===== src/rtl/alu_control_seq_pkg.sv =====
// alu_control_seq_pkg: ALU codes, opcodes, funct codes, mul/div op and FSM state types.
// Rev 1.0
`default_nettype none

package alu_control_seq_pkg;

  localparam int ALU_W = 4;

  localparam logic [ALU_W-1:0] ALU_AND = 4'h0;
  localparam logic [ALU_W-1:0] ALU_OR  = 4'h1;
  localparam logic [ALU_W-1:0] ALU_ADD = 4'h2;
  localparam logic [ALU_W-1:0] ALU_XOR = 4'h3;
  localparam logic [ALU_W-1:0] ALU_SLL = 4'h4;
  localparam logic [ALU_W-1:0] ALU_SRL = 4'h5;
  localparam logic [ALU_W-1:0] ALU_SUB = 4'h6;
  localparam logic [ALU_W-1:0] ALU_SLT = 4'h7;
  localparam logic [ALU_W-1:0] ALU_SRA = 4'h8;
  localparam logic [ALU_W-1:0] ALU_NOR = 4'hC;

  localparam logic [5:0] OP_ADDI = 6'h08;
  localparam logic [5:0] OP_SLTI = 6'h0A;
  localparam logic [5:0] OP_ANDI = 6'h0C;
  localparam logic [5:0] OP_ORI  = 6'h0D;
  localparam logic [5:0] OP_XORI = 6'h0E;
  localparam logic [5:0] OP_LW   = 6'h23;
  localparam logic [5:0] OP_SW   = 6'h2B;

  localparam logic [5:0] F_SLL   = 6'h00;
  localparam logic [5:0] F_SRL   = 6'h02;
  localparam logic [5:0] F_SRA   = 6'h03;
  localparam logic [5:0] F_JR    = 6'h08;
  localparam logic [5:0] F_MULT  = 6'h18;
  localparam logic [5:0] F_MULTU = 6'h19;
  localparam logic [5:0] F_DIV   = 6'h1A;
  localparam logic [5:0] F_DIVU  = 6'h1B;
  localparam logic [5:0] F_ADD   = 6'h20;
  localparam logic [5:0] F_SUB   = 6'h22;
  localparam logic [5:0] F_AND   = 6'h24;
  localparam logic [5:0] F_OR    = 6'h25;
  localparam logic [5:0] F_XOR   = 6'h26;
  localparam logic [5:0] F_NOR   = 6'h27;
  localparam logic [5:0] F_SLT   = 6'h2A;

  typedef enum logic [1:0] {
    MD_MULT  = 2'd0,
    MD_MULTU = 2'd1,
    MD_DIV   = 2'd2,
    MD_DIVU  = 2'd3
  } md_op_e;

  typedef enum logic [1:0] {
    S_IDLE    = 2'd0,
    S_MD_RUN  = 2'd1,
    S_MD_DONE = 2'd2
  } state_e;

endpackage

`default_nettype wire


===== src/rtl/alu_control_seq_funct_map.sv =====
// alu_funct_map: combinational opcode/funct/ALUop decode; illegal reporting gated by ALU_CTRL_ILLEGAL_TRAP_EN.
// Rev 1.0
`default_nettype none

module alu_funct_map
  import alu_control_seq_pkg::*;
(
  input  logic [5:0]       opcode_i,
  input  logic [5:0]       funct_i,
  input  logic [1:0]       alu_op_i,
  input  logic             pc_write_i,
  output logic [ALU_W-1:0] code_o,
  output logic             is_md_o,
  output md_op_e           md_op_o,
  output logic             illegal_o
);

`ifdef ALU_CTRL_ILLEGAL_TRAP_EN
  localparam bit TRAP_EN = 1'b1;
`else
  localparam bit TRAP_EN = 1'b0;
`endif

  logic unknown;

  always_comb begin
    code_o  = ALU_ADD;
    is_md_o = 1'b0;
    md_op_o = MD_MULT;
    unknown = 1'b0;
    if (alu_op_i == 2'b00) begin
      if (!pc_write_i) begin
        case (opcode_i)
          OP_LW, OP_SW, OP_ADDI: code_o = ALU_ADD;
          OP_ANDI:               code_o = ALU_AND;
          OP_ORI:                code_o = ALU_OR;
          OP_XORI:               code_o = ALU_XOR;
          OP_SLTI:               code_o = ALU_SLT;
          default:               unknown = 1'b1;
        endcase
      end
    end else if (alu_op_i[0]) begin
      code_o = ALU_SUB;
    end else begin
      case (funct_i)
        F_SLL:   code_o = ALU_SLL;
        F_SRA:   code_o = ALU_SRA;
        F_SRL:   code_o = ALU_SRL;
        F_XOR:   code_o = ALU_XOR;
        F_ADD:   code_o = ALU_ADD;
        F_SUB:   code_o = ALU_SUB;
        F_AND:   code_o = ALU_AND;
        F_OR:    code_o = ALU_OR;
        F_SLT:   code_o = ALU_SLT;
        F_NOR:   code_o = ALU_NOR;
        F_JR:    code_o = ALU_ADD;
        F_MULT:  begin is_md_o = 1'b1; md_op_o = MD_MULT;  end
        F_MULTU: begin is_md_o = 1'b1; md_op_o = MD_MULTU; end
        F_DIV:   begin is_md_o = 1'b1; md_op_o = MD_DIV;   end
        F_DIVU:  begin is_md_o = 1'b1; md_op_o = MD_DIVU;  end
        default: unknown = 1'b1;
      endcase
    end
  end

  assign illegal_o = TRAP_EN & unknown;

endmodule

`default_nettype wire


===== src/rtl/alu_control_seq.sv =====
// alu_control_seq: registered ALU decoder with mul/div sequencing and flush (option: ALU_CTRL_ILLEGAL_TRAP_EN).
// Rev 1.0
`default_nettype none

module alu_control_seq
  import alu_control_seq_pkg::*;
#(
  parameter int CTRL_W        = 4,
  parameter int MULDIV_CYCLES = 32
) (
  input  logic              clk,
  input  logic              rst_n,
  input  logic              in_valid,
  output logic              in_ready,
  input  logic [5:0]        opcode,
  input  logic [5:0]        funct,
  input  logic [1:0]        alu_op,
  input  logic              pc_write,
  input  logic              flush,
  output logic              out_valid,
  output logic [CTRL_W-1:0] alu_control,
  output logic              illegal,
  output logic              md_start,
  output logic [1:0]        md_op,
  output logic              md_abort,
  output logic              hilo_we,
  output logic              busy
);

  localparam int              CNT_W    = $clog2(MULDIV_CYCLES + 1);
  localparam logic [CNT_W-1:0] CNT_LOAD = CNT_W'(MULDIV_CYCLES - 1);

  state_e             state_q, state_d;
  logic [CNT_W-1:0]   cnt_q, cnt_d;
  logic               out_valid_q, out_valid_d;
  logic [CTRL_W-1:0]  ctrl_q, ctrl_d;
  logic               illegal_q, illegal_d;
  logic               md_start_q, md_start_d;
  md_op_e             md_op_q, md_op_d;

  logic [ALU_W-1:0]   dec_code;
  logic               dec_is_md;
  md_op_e             dec_md_op;
  logic               dec_illegal;
  logic               accept;

  alu_funct_map u_funct_map (
    .opcode_i   (opcode),
    .funct_i    (funct),
    .alu_op_i   (alu_op),
    .pc_write_i (pc_write),
    .code_o     (dec_code),
    .is_md_o    (dec_is_md),
    .md_op_o    (dec_md_op),
    .illegal_o  (dec_illegal)
  );

  assign accept = in_valid && in_ready;

  always_comb begin
    state_d     = state_q;
    cnt_d       = cnt_q;
    ctrl_d      = ctrl_q;
    md_op_d     = md_op_q;
    out_valid_d = 1'b0;
    illegal_d   = 1'b0;
    md_start_d  = 1'b0;
    case (state_q)
      S_IDLE: begin
        if (accept) begin
          ctrl_d = CTRL_W'(dec_code);
          if (dec_is_md) begin
            state_d    = S_MD_RUN;
            cnt_d      = CNT_LOAD;
            md_start_d = 1'b1;
            md_op_d    = dec_md_op;
          end else begin
            out_valid_d = 1'b1;
            illegal_d   = dec_illegal;
          end
        end
      end
      S_MD_RUN: begin
        // Flush wins over completion: an aborted op never reaches MD_DONE.
        if (flush) begin
          state_d = S_IDLE;
          cnt_d   = '0;
        end else if (cnt_q == '0) begin
          state_d = S_MD_DONE;
        end else begin
          cnt_d = cnt_q - CNT_W'(1);
        end
      end
      S_MD_DONE: state_d = S_IDLE;
      default:   state_d = S_IDLE;
    endcase
  end

  always_ff @(posedge clk or negedge rst_n) begin
    if (!rst_n) begin
      state_q     <= S_IDLE;
      cnt_q       <= '0;
      out_valid_q <= 1'b0;
      ctrl_q      <= '0;
      illegal_q   <= 1'b0;
      md_start_q  <= 1'b0;
      md_op_q     <= MD_MULT;
    end else begin
      state_q     <= state_d;
      cnt_q       <= cnt_d;
      out_valid_q <= out_valid_d;
      ctrl_q      <= ctrl_d;
      illegal_q   <= illegal_d;
      md_start_q  <= md_start_d;
      md_op_q     <= md_op_d;
    end
  end

  assign in_ready    = (state_q == S_IDLE) && !flush;
  assign busy        = (state_q != S_IDLE);
  assign out_valid   = out_valid_q || (state_q == S_MD_DONE);
  assign hilo_we     = (state_q == S_MD_DONE);
  assign md_abort    = (state_q == S_MD_RUN) && flush;
  assign md_start    = md_start_q;
  assign md_op       = md_op_q;
  assign alu_control = ctrl_q;
  assign illegal     = illegal_q;

endmodule

`default_nettype wire


===== config.mk =====
export PLATFORM = asap7
export DESIGN_NAME = alu_control_seq
export DESIGN_NICKNAME = d
export VERILOG_FILES = /design/src/rtl/alu_control_seq_pkg.sv /design/src/rtl/alu_control_seq_funct_map.sv /design/src/rtl/alu_control_seq.sv
export SDC_FILE = /design/constraint.sdc
export NUM_CORES = 1
export LEC_CHECK = 0
export BUFFER_PORTS_ARGS = -buffer_cell BUFx2_ASAP7_75t_R
export CAP_MARGIN = 0
export CORE_UTILIZATION = 40
export CORNER = WC
export CTS_CLUSTER_SIZE = 25
export DETAILED_ROUTE_END_ITERATION = 6
export GPL_TIMING_DRIVEN = 0
export PLACE_DENSITY = 0.65
export SLEW_MARGIN = 10
export SYNTH_ARGS = -nofsm -noshare
export SYNTH_HDL_FRONTEND = slang
export SYNTH_SLANG_ARGS = --single-unit

===== constraint.sdc =====
# times in ps, capacitances in fF
create_clock -name clk -period 500 [get_ports clk]
set_input_delay 0 -clock clk [delete_from_list [all_inputs] [get_ports clk]]
set_output_delay 0 -clock clk [all_outputs]
set_load 3 [all_outputs]

Word-level counts from Yosys, hierarchy flattened
Index checks and enable logic that the tools add are counted.
Widths: inputs -> output; s select.
- mux-type cells: 27
- reductions and logical operators: 16
- eq/ne operators: 22
- add/sub/neg operators: 1
- operator list (cell ; count):
    $eq 6x6->1 const B ; 6
    $pmux 4 s9 ; 1
    $eq 6x4->1 const B ; 4
    $eq 6x5->1 const B ; 4
    $mux 6 ; 4
    $eq 6x2->1 const B ; 2
    $logic_not 6->1 ; 2
    $mux 2 ; 6
    $mux 4 ; 3
    $pmux 3 s4 ; 1
    $pmux 6 s2 ; 1
    $mux 1 ; 9
    $ne 3x3->1 const B ; 2
    $pmux 2 s3 ; 1
    $reduce_and 3->1 ; 2
    $sub 6x1->6 const B ; 1
    $logic_not 2->1 ; 2
    $ne 2x2->1 const B ; 2
    $pmux 2 s2 ; 1
    $reduce_and 4->1 ; 1
    $reduce_bool 2->1 ; 2
    $reduce_or 4->1 ; 1
    $logic_and 1x1->1 ; 3
    $eq 2x1->1 const B ; 1
    other kinds (4) ; 4
- bits of input ports: 19
- output and inout bits: 13
- bits in registers: 16
- logic and storage cells: 72

Longest topological paths before layout
Gate-level depths: netlist of run 1.
- depth after elaboration: 8
- mapped depth: 7
- mapped depth without buffers: 5

Cells and area by module
Synthesis of run 1 repeated with hierarchy kept, for this count alone.
- cells, all modules: 138
- area, all modules: 17.700 sq um
- modules (own cells, without submodules) (module ; times used ; cells each ; seq. area each (sq um) ; area an instance (sq um)):
    alu_control_seq ; 1 ; 91 ; 6.444 ; 13.282
    alu_funct_map ; 1 ; 47 ; 0.000 ; 4.418

Worst setup path before layout of run 1
Ideal clock, no wire load.
- path type: register to register
- start: register state_q[0]
- end: register cnt_q[0]
- library setup time: 40.9 ps
- cell stages (with the launch flop): 7
- period minus slack after synthesis: 396.4 ps
- path slack: 103.6 ps
- required time: 459.1 ps
- buffers on the path: 1
- arrival time: 355.5 ps
- cells stage by stage: DFFASRHQNx1 -> NAND2x2 -> OR3x1 -> BUFx6f -> OA31x2 -> OR3x1 -> AOI22x1
- word-level cells in the longest chain between the ends: 5
- elaborated cells between the ends (all ways): 10
- classes of those cells: eq/ne: 4; mux: 1; reduce/logical: 5
- RTL lines (item ; line ; source):
    start, declared ; alu_control_seq.sv:33 ; state_e state_q, state_d;
    start signal, assigned ; alu_control_seq.sv:109 ; state_q <= state_d;
    $logic_not 2->1 ; alu_control_seq.sv:68, alu_control_seq.sv:119 ;
    $logic_and 1x1->1 ; alu_control_seq.sv:119 ; assign in_ready = (state_q == S_IDLE) && !flush;
    $logic_and 1x1->1 ; alu_control_seq.sv:58 ; assign accept = in_valid && in_ready;
    $ne 2x2->1 (no source line) ; -- ;
    $reduce_and 4->1 (no source line) ; -- ;
    end signal, assigned ; alu_control_seq.sv:110 ; cnt_q <= cnt_d;
    end, declared ; alu_control_seq.sv:34 ; logic [CNT_W-1:0] cnt_q, cnt_d;
Parallel ways exist; a longest one is shown, timed or not.
A chain may end at the register's enable or synchronous reset.

Worst setup path in the final report of run 1
Same ends and word-level chain as after synthesis.

==> impl_metrics.py, run 1 <==
metrics = {
    "cts": {
        "clock_latency_ps": 65,
        "cts_setup_buffers": 0,
        "clock-sinks": 16,
        "hold_buffers": 13,
        "cts_tree": "built",
        "clock_path_buffers": 2,
        "cts_max_level": 1,
        "cts-buffers-inserted": 3,
        "cts.clk_slew.worst_paths_ps": 42,
        "ctsResizeCount": 0,
        "clockRootBuffer": "BUFx2",
    },
    "die": {
        "fp.dieH_um": 8.35,
        "die_w_um": 8.35,
        "die-area_sq_um": 69.8,
        "initial_utilization_pct": 41.1,
        "placementRows": 23,
        "core_area_sq_um": 39.2,
        "pin_count": 32,
    },
    "detailed_routing": {
        "ant_nets": 0,
        "drt_first_pass_iters": 2,
        "routed-via-count": 1336,
        "viasPerCell": 5.66,
        "routed_wl_um": 320,
        "drc": 0,
        "drtIter0Drc": 7,
        "drt-wirelength-per-cell_um": 1.36,
    },
    "cells_and_area": {
        "nFillCells": 218,
        "drive_gt1_share_pct": 38.9,
        "diodes": 0,
        "nNetsFinal": 210,
        "area.sequential_sq_um": 6.07,
        "finalCoreUtilization_pct": 55.0,
        "syn_to_final_growth_pct": 33.8,
        "multi_input_area_sq_um": 8.41,
    },
    "sta": {
        "finalSetupTns_ps": 0,
        "max_freq_mhz": 2430,
        "relSlewSlack_pct": 65.7,
        "period_needed_ps": 411,
        "hold_ws_ps": 1.18,
        "rsz0062_at_grt": "false",
        "drv_slew": 0,
        "worst_slew_pin_slew_ps": 110,
        "hold_violations": 0,
        "skew_ps": 6.06,
        "finalSetupViolCount": 0,
        "period_share_pct": 82.3,
    },
    "logic_synthesis": {
        "synth_seq_cells": 16,
        "netlist_area_sq_um": 16.1,
        "synth.yosys.seq_area_share_pct": 37.6,
        "synth.distinct_cells": 27,
        "synthFlopType": "DFFASRHQNx1",
        "ys_warn_count": 1,
        "syn-instance-count": 129,
        "synth-async-reset-ratio_pct": 100,
        "synth.avg_cell_area_sq_um": 0.125,
    },
    "placed_design": {
        "hpwl_um": 252,
        "numPortBuffers": 29,
        "place_congestion": 0.485,
    },
    "setup_path": {
        "cp-end-kind": "register",
        "timing.rr.end": "cnt_q[0]$_DFFE_PN0P_",
        "required_ps": 533,
        "worstSetupPathType": "register to register",
        "r2r_slack_ps": 89,
        "startpoint": "state_q[0]$_DFFE_PN0P_",
        "cp-start-kind": "register",
        "arrival_ps": 444,
        "reg2reg_from": "state_q[0]$_DFFE_PN0P_",
        "reg2reg_depth": 6,
        "cp_max_fo": 6,
    },
    "hold_path": {
        "hold_end": "alu_control[0]$_DFFE_PN0P_",
        "worst_hold_startpoint": "pc_write",
        "hp-class": "input pin to register",
        "min_path_cells": 4,
    },
    "global_routing": {
        "grt_max_degree": 17,
        "grt_pass1_vias": 1293,
        "track_usage_pct": 5.91,
        "grt_pass1_wl_um": 524,
        "grt-ovfl-total": 0,
    },
    "run": {
        "cap_viol_max_count": 0,
    },
    "pwr": {
        "ir_worst_vdd_uv": 1020,
        "leakage_nw": 222,
        "powerDensity_nw_per_um2": 3280,
    },
    "run_status": {
        "status": "completed",
    },
}
-- per-layer routing --
layer | vias up | GRT usage [%] | wire, um
M5 | 0 | 2.67 | 18
M2 | 712 | 12.5 | 119
M3 | 65 | 11.4 | 157
M4 | 24 | 2.54 | 25
M7 | - | 0 | 0
M1 | 535 | - | -
M6 | 0 | 0 | 0
-- how the worst max path moves through the flow --
stage,to,slack (ps)
after CTS,cnt_q[0]$_DFFE_PN0P_,88
after detailed placement,cnt_q[0]$_DFFE_PN0P_,90
after global routing,cnt_q[0]$_DFFE_PN0P_,75
final,cnt_q[0]$_DFFE_PN0P_,89
after floorplan,cnt_q[0]$_DFFE_PN0P_,104
after global placement,cnt_q[0]$_DFFE_PN0P_,95
-- cell type report --
class / instances / share of cell area, %
Buffer: 4 / 2.03
Clock buffer: 4 / 1.82
Inverter: 26 / 5.27
Multi-Input combinational cell: 81 / 39.0
Sequential cell: 16 / 28.1
Tap cell: 46 / 6.21
Tie cell: 17 / 3.44
Timing Repair Buffer: 42 / 14.2
-- registers in the layout (all words and copies together) (netlist names) --
register,count
md_start,1
alu_control,4
out_valid_q,1
state_q,2
cnt_q,6
md_op,2
-- cells in the mapped netlist, types with 4 or more instances --
| master | n | share of area, % |
|---|---|---|
| AND2x2 | 5 | 2.7 |
| AND3x1 | 5 | 2.7 |
| AO21x1 | 14 | 7.6 |
| DFFASRHQNx1 | 16 | 38 |
| INVx1 | 26 | 7.0 |
| NAND2x1 | 7 | 3.8 |
| NOR2x1 | 4 | 2.2 |
| OA21x2 | 8 | 5.1 |
| OR3x1 | 11 | 6.0 |
-- critical path, cell delays in order, from the launching register on --
cell	delay, ps
DFFASRHQNx1	127
NAND2x2	28
OR3x1	53
BUFx6f	34
OA31x2	46
OR3x1	65
AOI22x1	28
-- layout by cell type, fill, tap and decap left out, drive strengths merged, types with 4 or more instances in the layout --
cell type  count
AO21          14
NAND2          8
BUF           50
AND3           5
OR3           11
OA21           8
INV           26
NOR2           4
AND2           5
TIEHI         16
DFFASRHQN     16
-- power breakdown --
group | total [mW] | internal, mW | switching (mW)
sequential | 0.0312 | 0.0276 | 0.00360
clock | 0.0194 | 0.0101 | 0.00929
combinational | 0.0203 | 0.0100 | 0.0101
total | 0.0709 | 0.0477 | 0.0230
-- kinds of logic (layout without fill, tap and decap cells) --
| family | count (synthesis) | after routing | synth area share, % |
|---|---|---|---|
| AO/OA/AOI/OAI | 39 | 39 | 27.6 |
| XOR/XNOR | 1 | 1 | 0.994 |
| buffers and inverters | 30 | 76 | 9.76 |
| flip-flops | 16 | 16 | 37.6 |
| other | 2 | 17 | 0.542 |
| AND/OR/NAND/NOR | 41 | 41 | 23.5 |
-- metrics by stage --
stage,instances,worst slack (ps),total power [mW],instance area (sq um)
after global placement,219,95.2,0.0508,20.3
after detailed placement,219,90.3,0.0511,20.3
after CTS,236,88.3,0.0714,21.6
after floorplan,144,104,0.0448,16.8
after global routing,236,74.9,0.0735,21.6
final,236,88.6,0.0709,21.6
No activity file was read; power rests on OpenSTA's default activity.
==> inputs of run 2 (changes only) <==
- PLACE_DENSITY: 0.65 -> 0.67
- clock period: 500 -> 369 ps (I/O delays scaled with it)
==> run 2 against run 1 <==
  * The flow now finishes with violations (negative setup slack)
  * Power grew 38%
  * Setup slack lost 96 ps
  * Core utilization grew 1.7 points
  * Global-route usage grew 0.49 points
  * Critical path type unchanged
  * Largest cell class unchanged
==> impl_metrics.py, run 2 (same netlist as run 1, synthesis figures left out) <==
metrics = {
    "cts": {
        "clock_latency_ps": 65,
        "cts-buffers-inserted": 3,
        "clockRootBuffer": "BUFx2",
        "clock_path_buffers": 2,
        "cts_tree": "built",
        "cts_max_level": 1,
        "clock-sinks": 16,
        "cts.clk_slew.worst_paths_ps": 44,
    },
    "sta": {
        "finalWorstSetupSlack_ps": -7.18,
        "period_share_pct": 102,
        "rsz0062_at_grt": "true",
        "worst_slew_pin_slew_ps": 107,
        "relSlewSlack_pct": 66.6,
        "max_freq_mhz": 2660,
        "skew_ps": 6.67,
        "hold_ws_ps": 5.19,
        "drv_slew": 0,
        "finalSetupTns_ps": -7.46,
        "hold_violations": 0,
        "finalSetupViolCount": 2,
        "period_needed_ps": 376,
    },
    "placed_design": {
        "numPortBuffers": 29,
        "place_congestion": 0.490,
        "hpwl_um": 266,
        "placed_cell_area_sq_um": 20.3,
        "dp.cells": 219,
        "pre_cts_slack_ps": -36.4,
    },
    "pwr": {
        "powerDensity_nw_per_um2": 4380,
        "p_total_uw": 97.5,
        "leakage_nw": 235,
        "ir_worst_vdd_uv": 1250,
    },
    "hold_path": {
        "worst_hold_startpoint": "flush",
        "hp-class": "input pin to register",
    },
    "setup_path": {
        "path_common_cell": "OR3x1",
        "cp-start-kind": "register",
        "crit_slowest_cell": "DFFASRHQNx1",
        "startpoint": "state_q[1]$_DFFE_PN0P_",
        "arrival_ps": 409,
        "cp_max_fo": 3,
        "path_cells": "BUFx6f, NAND2x2, OR3x1, OA31x2, OR3x1, AOI22x1",
        "cpLargestDelayFamily": "simple AND/OR/NAND/NOR gates",
        "reg2reg_from": "state_q[1]$_DFFE_PN0P_",
        "slowest_delay_ps": 94,
        "worst-path-buf-inv": 1,
        "worstSetupPathType": "register to register",
        "required_ps": 401,
        "cp-end-kind": "register",
    },
    "detailed_routing": {
        "drtIter0Drc": 7,
        "drt-wirelength-per-cell_um": 1.39,
        "routed_wl_um": 340,
        "drc": 0,
        "ant_nets": 0,
        "routed-via-count": 1375,
        "viasPerCell": 5.61,
        "drt_first_pass_iters": 4,
    },
    "cells_and_area": {
        "finalCoreUtilization_pct": 56.7,
        "largest_reg_flops": 6,
        "regMostFlops": "cnt_q",
        "final_common_cell": "BUFx2",
        "final_cell_mix": "BUFx2, INVx1, DFFASRHQNx1, TIEHIx1, AO21x1",
        "nNetsFinal": 219,
        "fin_area_sq_um": 22.3,
        "syn_to_final_growth_pct": 37.9,
        "drive_gt1_share_pct": 42.2,
        "diodes": 0,
        "final_cells": 245,
    },
    "global_routing": {
        "grt_pass1_vias": 1410,
        "grt_pass1_wl_um": 558,
        "track_usage_pct": 6.40,
        "grt-ovfl-total": 0,
        "grt_max_degree": 17,
    },
    "run_status": {
        "status": "finished, violations left",
        "violations": "negative setup slack",
    },
    "die": {
        "core_area_sq_um": 39.2,
        "fp.dieH_um": 8.35,
        "placementRows": 23,
        "pin_count": 32,
        "initial_utilization_pct": 41.1,
        "die_w_um": 8.35,
        "die-area_sq_um": 69.8,
    },
    "run": {
        "cap_viol_max_count": 0,
    },
}
[run 2: cell types whose count changed in the layout (fill, tap and decap cells not counted), sizes merged]
cell | previous run | this run
BUF | 50 | 59
[run 2: routing by layer]
layer	track usage, %	routed length [um]	vias to the layer above
M1	-	-	553
M7	0	0	-
M4	2.06	26	26
M6	0	0	0
M5	3.30	24	0
M2	11.9	109	730
M3	14.0	179	66
[run 2: what timing repair did]
item,CTS,global route
hold buffers,15,2
endpoints found under the setup margin,4,8
resized for setup,0,3
hold endpoints to repair,24,2
setup buffers,6,0
pin swaps,3,3
[run 2: where the power goes]
group / total (mW) / leakage [nW] / internal [mW] / switching [mW]
logic: 0.0299 / 190 / 0.0146 / 0.0151
clock network: 0.0259 / 6.13 / 0.0136 / 0.0123
registers: 0.0417 / 39.2 / 0.0374 / 0.00427
[run 2: final timing paths]
check	endpoint	slack, ps	cells after the start
setup / recovery	cnt_q[0]$_DFFE_PN0P_	-7	6
hold / removal	cnt_q[2]$_DFFE_PN0P_	5	4
setup reg to reg	cnt_q[0]$_DFFE_PN0P_	-7	6
hold reg to reg	alu_control[3]$_DFFE_PN0P_	83	1
max in group asynchronous	md_op[1]$_DFFE_PN0P_	327	4
min in group asynchronous	cnt_q[3]$_DFFE_PN0P_	6	4
[run 2: area by class of cell]
type	instances	area, sq um
inverter	26	1.14
tap	46	1.34
sequential	16	6.07
tie	17	0.744
timing repair buffer	52	3.81
multi-input combinational	81	8.49
clock buffer	4	0.394
buffer	3	0.292
fill	228	17.0
[run 2: tightest hold or removal path, cell delays in order]
cell     delay, ps
BUFx2           33
AO21x1          27
AO21x1          27
AOI21x1         13
==> inputs of run 3 (changes only) <==
- CTS_CLUSTER_DIAMETER: unset -> 5
- SYNTH_HIERARCHICAL: unset -> 1
- SYNTH_MINIMUM_KEEP_SIZE: unset -> 0
==> run 3 against run 2 <==
  * The run now ends clean
  * Non-clock buffer count is 13 lower
  * Worst hold slack improved by 2.3 ps
  * First-iteration DRC count grew to 10 times the previous value
  * Critical path type unchanged
  * Largest power group unchanged
  * Highest routed layer unchanged
==> impl_metrics.py, run 3 <==
metrics = {
    "setup_path": {
        "timing.rr.end": "cnt_q[2]$_DFFE_PN0P_",
        "worstSetupPathType": "register to register",
        "cp-end-kind": "register",
        "cp_max_fo": 6,
        "required_ps": 411,
        "cp-start-kind": "register",
        "r2r_slack_ps": 29,
        "arrival_ps": 382,
        "reg2reg_depth": 4,
        "reg2reg_from": "state_q[0]$_DFFE_PN0P_",
    },
    "pwr": {
        "switching_share_pct": 35.2,
        "p_seq_share_pct": 46.0,
        "intPower_uw": 59.9,
        "clkPwrFrac_pct": 23.0,
        "combPwrFrac_pct": 31.0,
        "leakage_nw": 258,
        "ir_worst_vdd_uv": 1050,
        "power.switching_uw": 32.6,
        "powerDensity_nw_per_um2": 4080,
    },
    "sta": {
        "finalWorstSetupSlack_ps": 29.4,
        "relSlewSlack_pct": 64.6,
        "max_freq_mhz": 2940,
        "skew_ps": 4.84,
        "rsz0062_at_grt": "false",
        "period_share_pct": 92.0,
        "hold_violations": 0,
        "finalSetupViolCount": 0,
        "worst_slew_pin_slew_ps": 113,
        "drv_slew": 0,
        "finalSetupTns_ps": 0,
        "period_needed_ps": 340,
    },
    "cts": {
        "hold_buffers": 5,
        "cts_tree": "built",
        "cts_max_level": 1,
        "cts_setup_buffers": 0,
        "cts-buffers-inserted": 3,
        "ctsResizeCount": 0,
        "clockRootBuffer": "BUFx2",
        "cts.clk_slew.worst_paths_ps": 44,
        "clock_latency_ps": 64,
        "clock-sinks": 17,
        "clock_path_buffers": 2,
    },
    "logic_synthesis": {
        "netlist_area_sq_um": 17.7,
        "synth_seq_cells": 17,
        "synth.distinct_cells": 38,
        "ys_warn_count": 33,
        "synthTopCellsByCount": "INVx1, DFFASRHQNx1, AO21x1",
        "synthFlopType": "DFFASRHQNx1",
        "syn-instance-count": 138,
        "yosys.area.top_type": "DFFASRHQNx1",
        "synth_comb_area_leader": "simple AND/OR/NAND/NOR gates",
        "synth_xor_area_share_pct": 0.988,
        "synth_top_cell_area_share_pct": 36.4,
        "yosys-top-cells-area": "DFFASRHQNx1, AO21x1, INVx1",
        "synth.avg_cell_area_sq_um": 0.128,
        "synth_most_common_cell": "INVx1",
        "synth-async-reset-ratio_pct": 100,
        "synth-adder-area-share_pct": 0,
        "yosys.area_share.simple_pct": 30.1,
        "synth.yosys.seq_area_share_pct": 36.4,
        "synth_compound_area_share_pct": 20.6,
    },
    "detailed_routing": {
        "routed_wl_um": 335,
        "routed-via-count": 1412,
        "drt_first_pass_iters": 2,
        "viasPerCell": 5.83,
        "drtIter0Drc": 73,
        "drt-wirelength-per-cell_um": 1.38,
        "ant_nets": 0,
        "drc": 0,
    },
    "cells_and_area": {
        "diodes": 0,
        "final_cell_mix": "BUFx2, INVx1, DFFASRHQNx1, TIEHIx1, AO21x1",
        "drive_gt1_share_pct": 40.2,
        "largest_reg_flops": 6,
        "final_common_cell": "BUFx2",
        "nNetsFinal": 214,
        "syn_to_final_growth_pct": 28.3,
        "regMostFlops": "cnt_q",
    },
    "run_status": {
        "status": "completed",
    },
    "global_routing": {
        "track_usage_pct": 5.96,
        "grt_pass1_wl_um": 593,
        "grt-ovfl-total": 0,
        "grt_max_degree": 18,
        "grt_pass1_vias": 1436,
    },
    "run": {
        "cap_viol_max_count": 0,
    },
    "die": {
        "initial_utilization_pct": 41.5,
        "die_w_um": 8.65,
        "fp.dieH_um": 8.65,
        "placementRows": 24,
        "die-area_sq_um": 74.9,
        "pin_count": 32,
        "core_area_sq_um": 42.7,
    },
    "placed_design": {
        "hpwl_um": 273,
        "place_congestion": 0.509,
        "numPortBuffers": 31,
        "pre_cts_slack_ps": 32.9,
    },
    "hold_path": {
        "hp-class": "input pin to async pin",
    },
}
[run 3: changes by cell type after synthesis, moves of 3 or more]
| cell | previous run | this run |
|---|---|---|
| AND2x4 | 0 | 3 |
| AND3x1 | 5 | 9 |
| AND4x1 | 0 | 3 |
| AND5x1 | 1 | 5 |
| INVx2 | 0 | 4 |
| OA211x2 | 3 | 6 |
| OA21x2 | 8 | 4 |
| OR3x1 | 11 | 5 |
[run 3: how the worst max path moves through the flow]
stage / from / slack (ps) / endpoint
6_report: state_q[0]$_DFFE_PN0P_ / 29 / cnt_q[2]$_DFFE_PN0P_
5_1_grt: state_q[0]$_DFFE_PN0P_ / 23 / cnt_q[2]$_DFFE_PN0P_
4_1_cts: state_q[0]$_DFFE_PN0P_ / 31 / cnt_q[2]$_DFFE_PN0P_
3_5_place_dp: state_q[0]$_DFFE_PN0P_ / 33 / cnt_q[2]$_DFFE_PN0P_
3_3_place_gp: state_q[0]$_DFFE_PN0P_ / 36 / cnt_q[2]$_DFFE_PN0P_
2_1_floorplan: state_q[0]$_DFFE_PN0P_ / 50 / cnt_q[2]$_DFFE_PN0P_
[run 3: metrics by stage]
step	utilization (%)	area (sq um)	power (mW)	hold slack, ps	std cells
2_1_floorplan	-	18.4	0.0626	-28.2	154
3_3_place_gp	51.7	22.1	0.0709	22.7	233
3_5_place_dp	51.7	22.1	0.0717	23.2	233
4_1_cts	53.2	22.7	0.0935	7.70	242
5_1_grt	53.2	22.7	0.0968	10.4	242
6_report	53.2	22.7	0.0928	7.52	242
[run 3: final cells by class]
class / count / area, sq um
tie: 18 / 0.787
tap: 48 / 1.40
multi-input combinational: 85 / 9.14
sequential: 17 / 6.44
fill: 260 / 20.0
buffer: 6 / 0.744
clock buffer: 4 / 0.292
inverter: 28 / 1.28
timing repair buffer: 36 / 2.62
[run 3: critical path, stage by stage, from the launching register on]
cell and delay, ps:
DFFASRHQNx1 120, INVx1 62, AND2x6 58, OR2x6 36, AO221x1 40
[run 3: cells by family (layout without fill, tap and decap cells)]
logic type | count (synthesis) | after routing
and+or+nand+nor | 50 | 50
xor gates and xnor gates | 1 | 1
DFF | 17 | 17
AOI/OAI and AO/OA | 34 | 34
buffers and inverters | 34 | 74
other | 2 | 18
[run 3: routing by layer]
metal,global-route usage [%],wire [um],vias up
M1,-,-,564
M2,12.2,122,746
M3,12.1,161,91
M4,2.18,37,11
M5,2.57,14,0
M6,0,0,0
M7,0,0,-
[run 3: power groups by stage]
stage / registers [mW] / logic (mW) / clock network [mW]
2_1_floorplan: 0.0429 / 0.0197 / 0
3_5_place_dp: 0.0437 / 0.0281 / 0
5_1_grt: 0.0432 / 0.0305 / 0.0231
6_report: 0.0427 / 0.0288 / 0.0214
3_3_place_gp: 0.0434 / 0.0275 / 0
4_1_cts: 0.0426 / 0.0289 / 0.0220
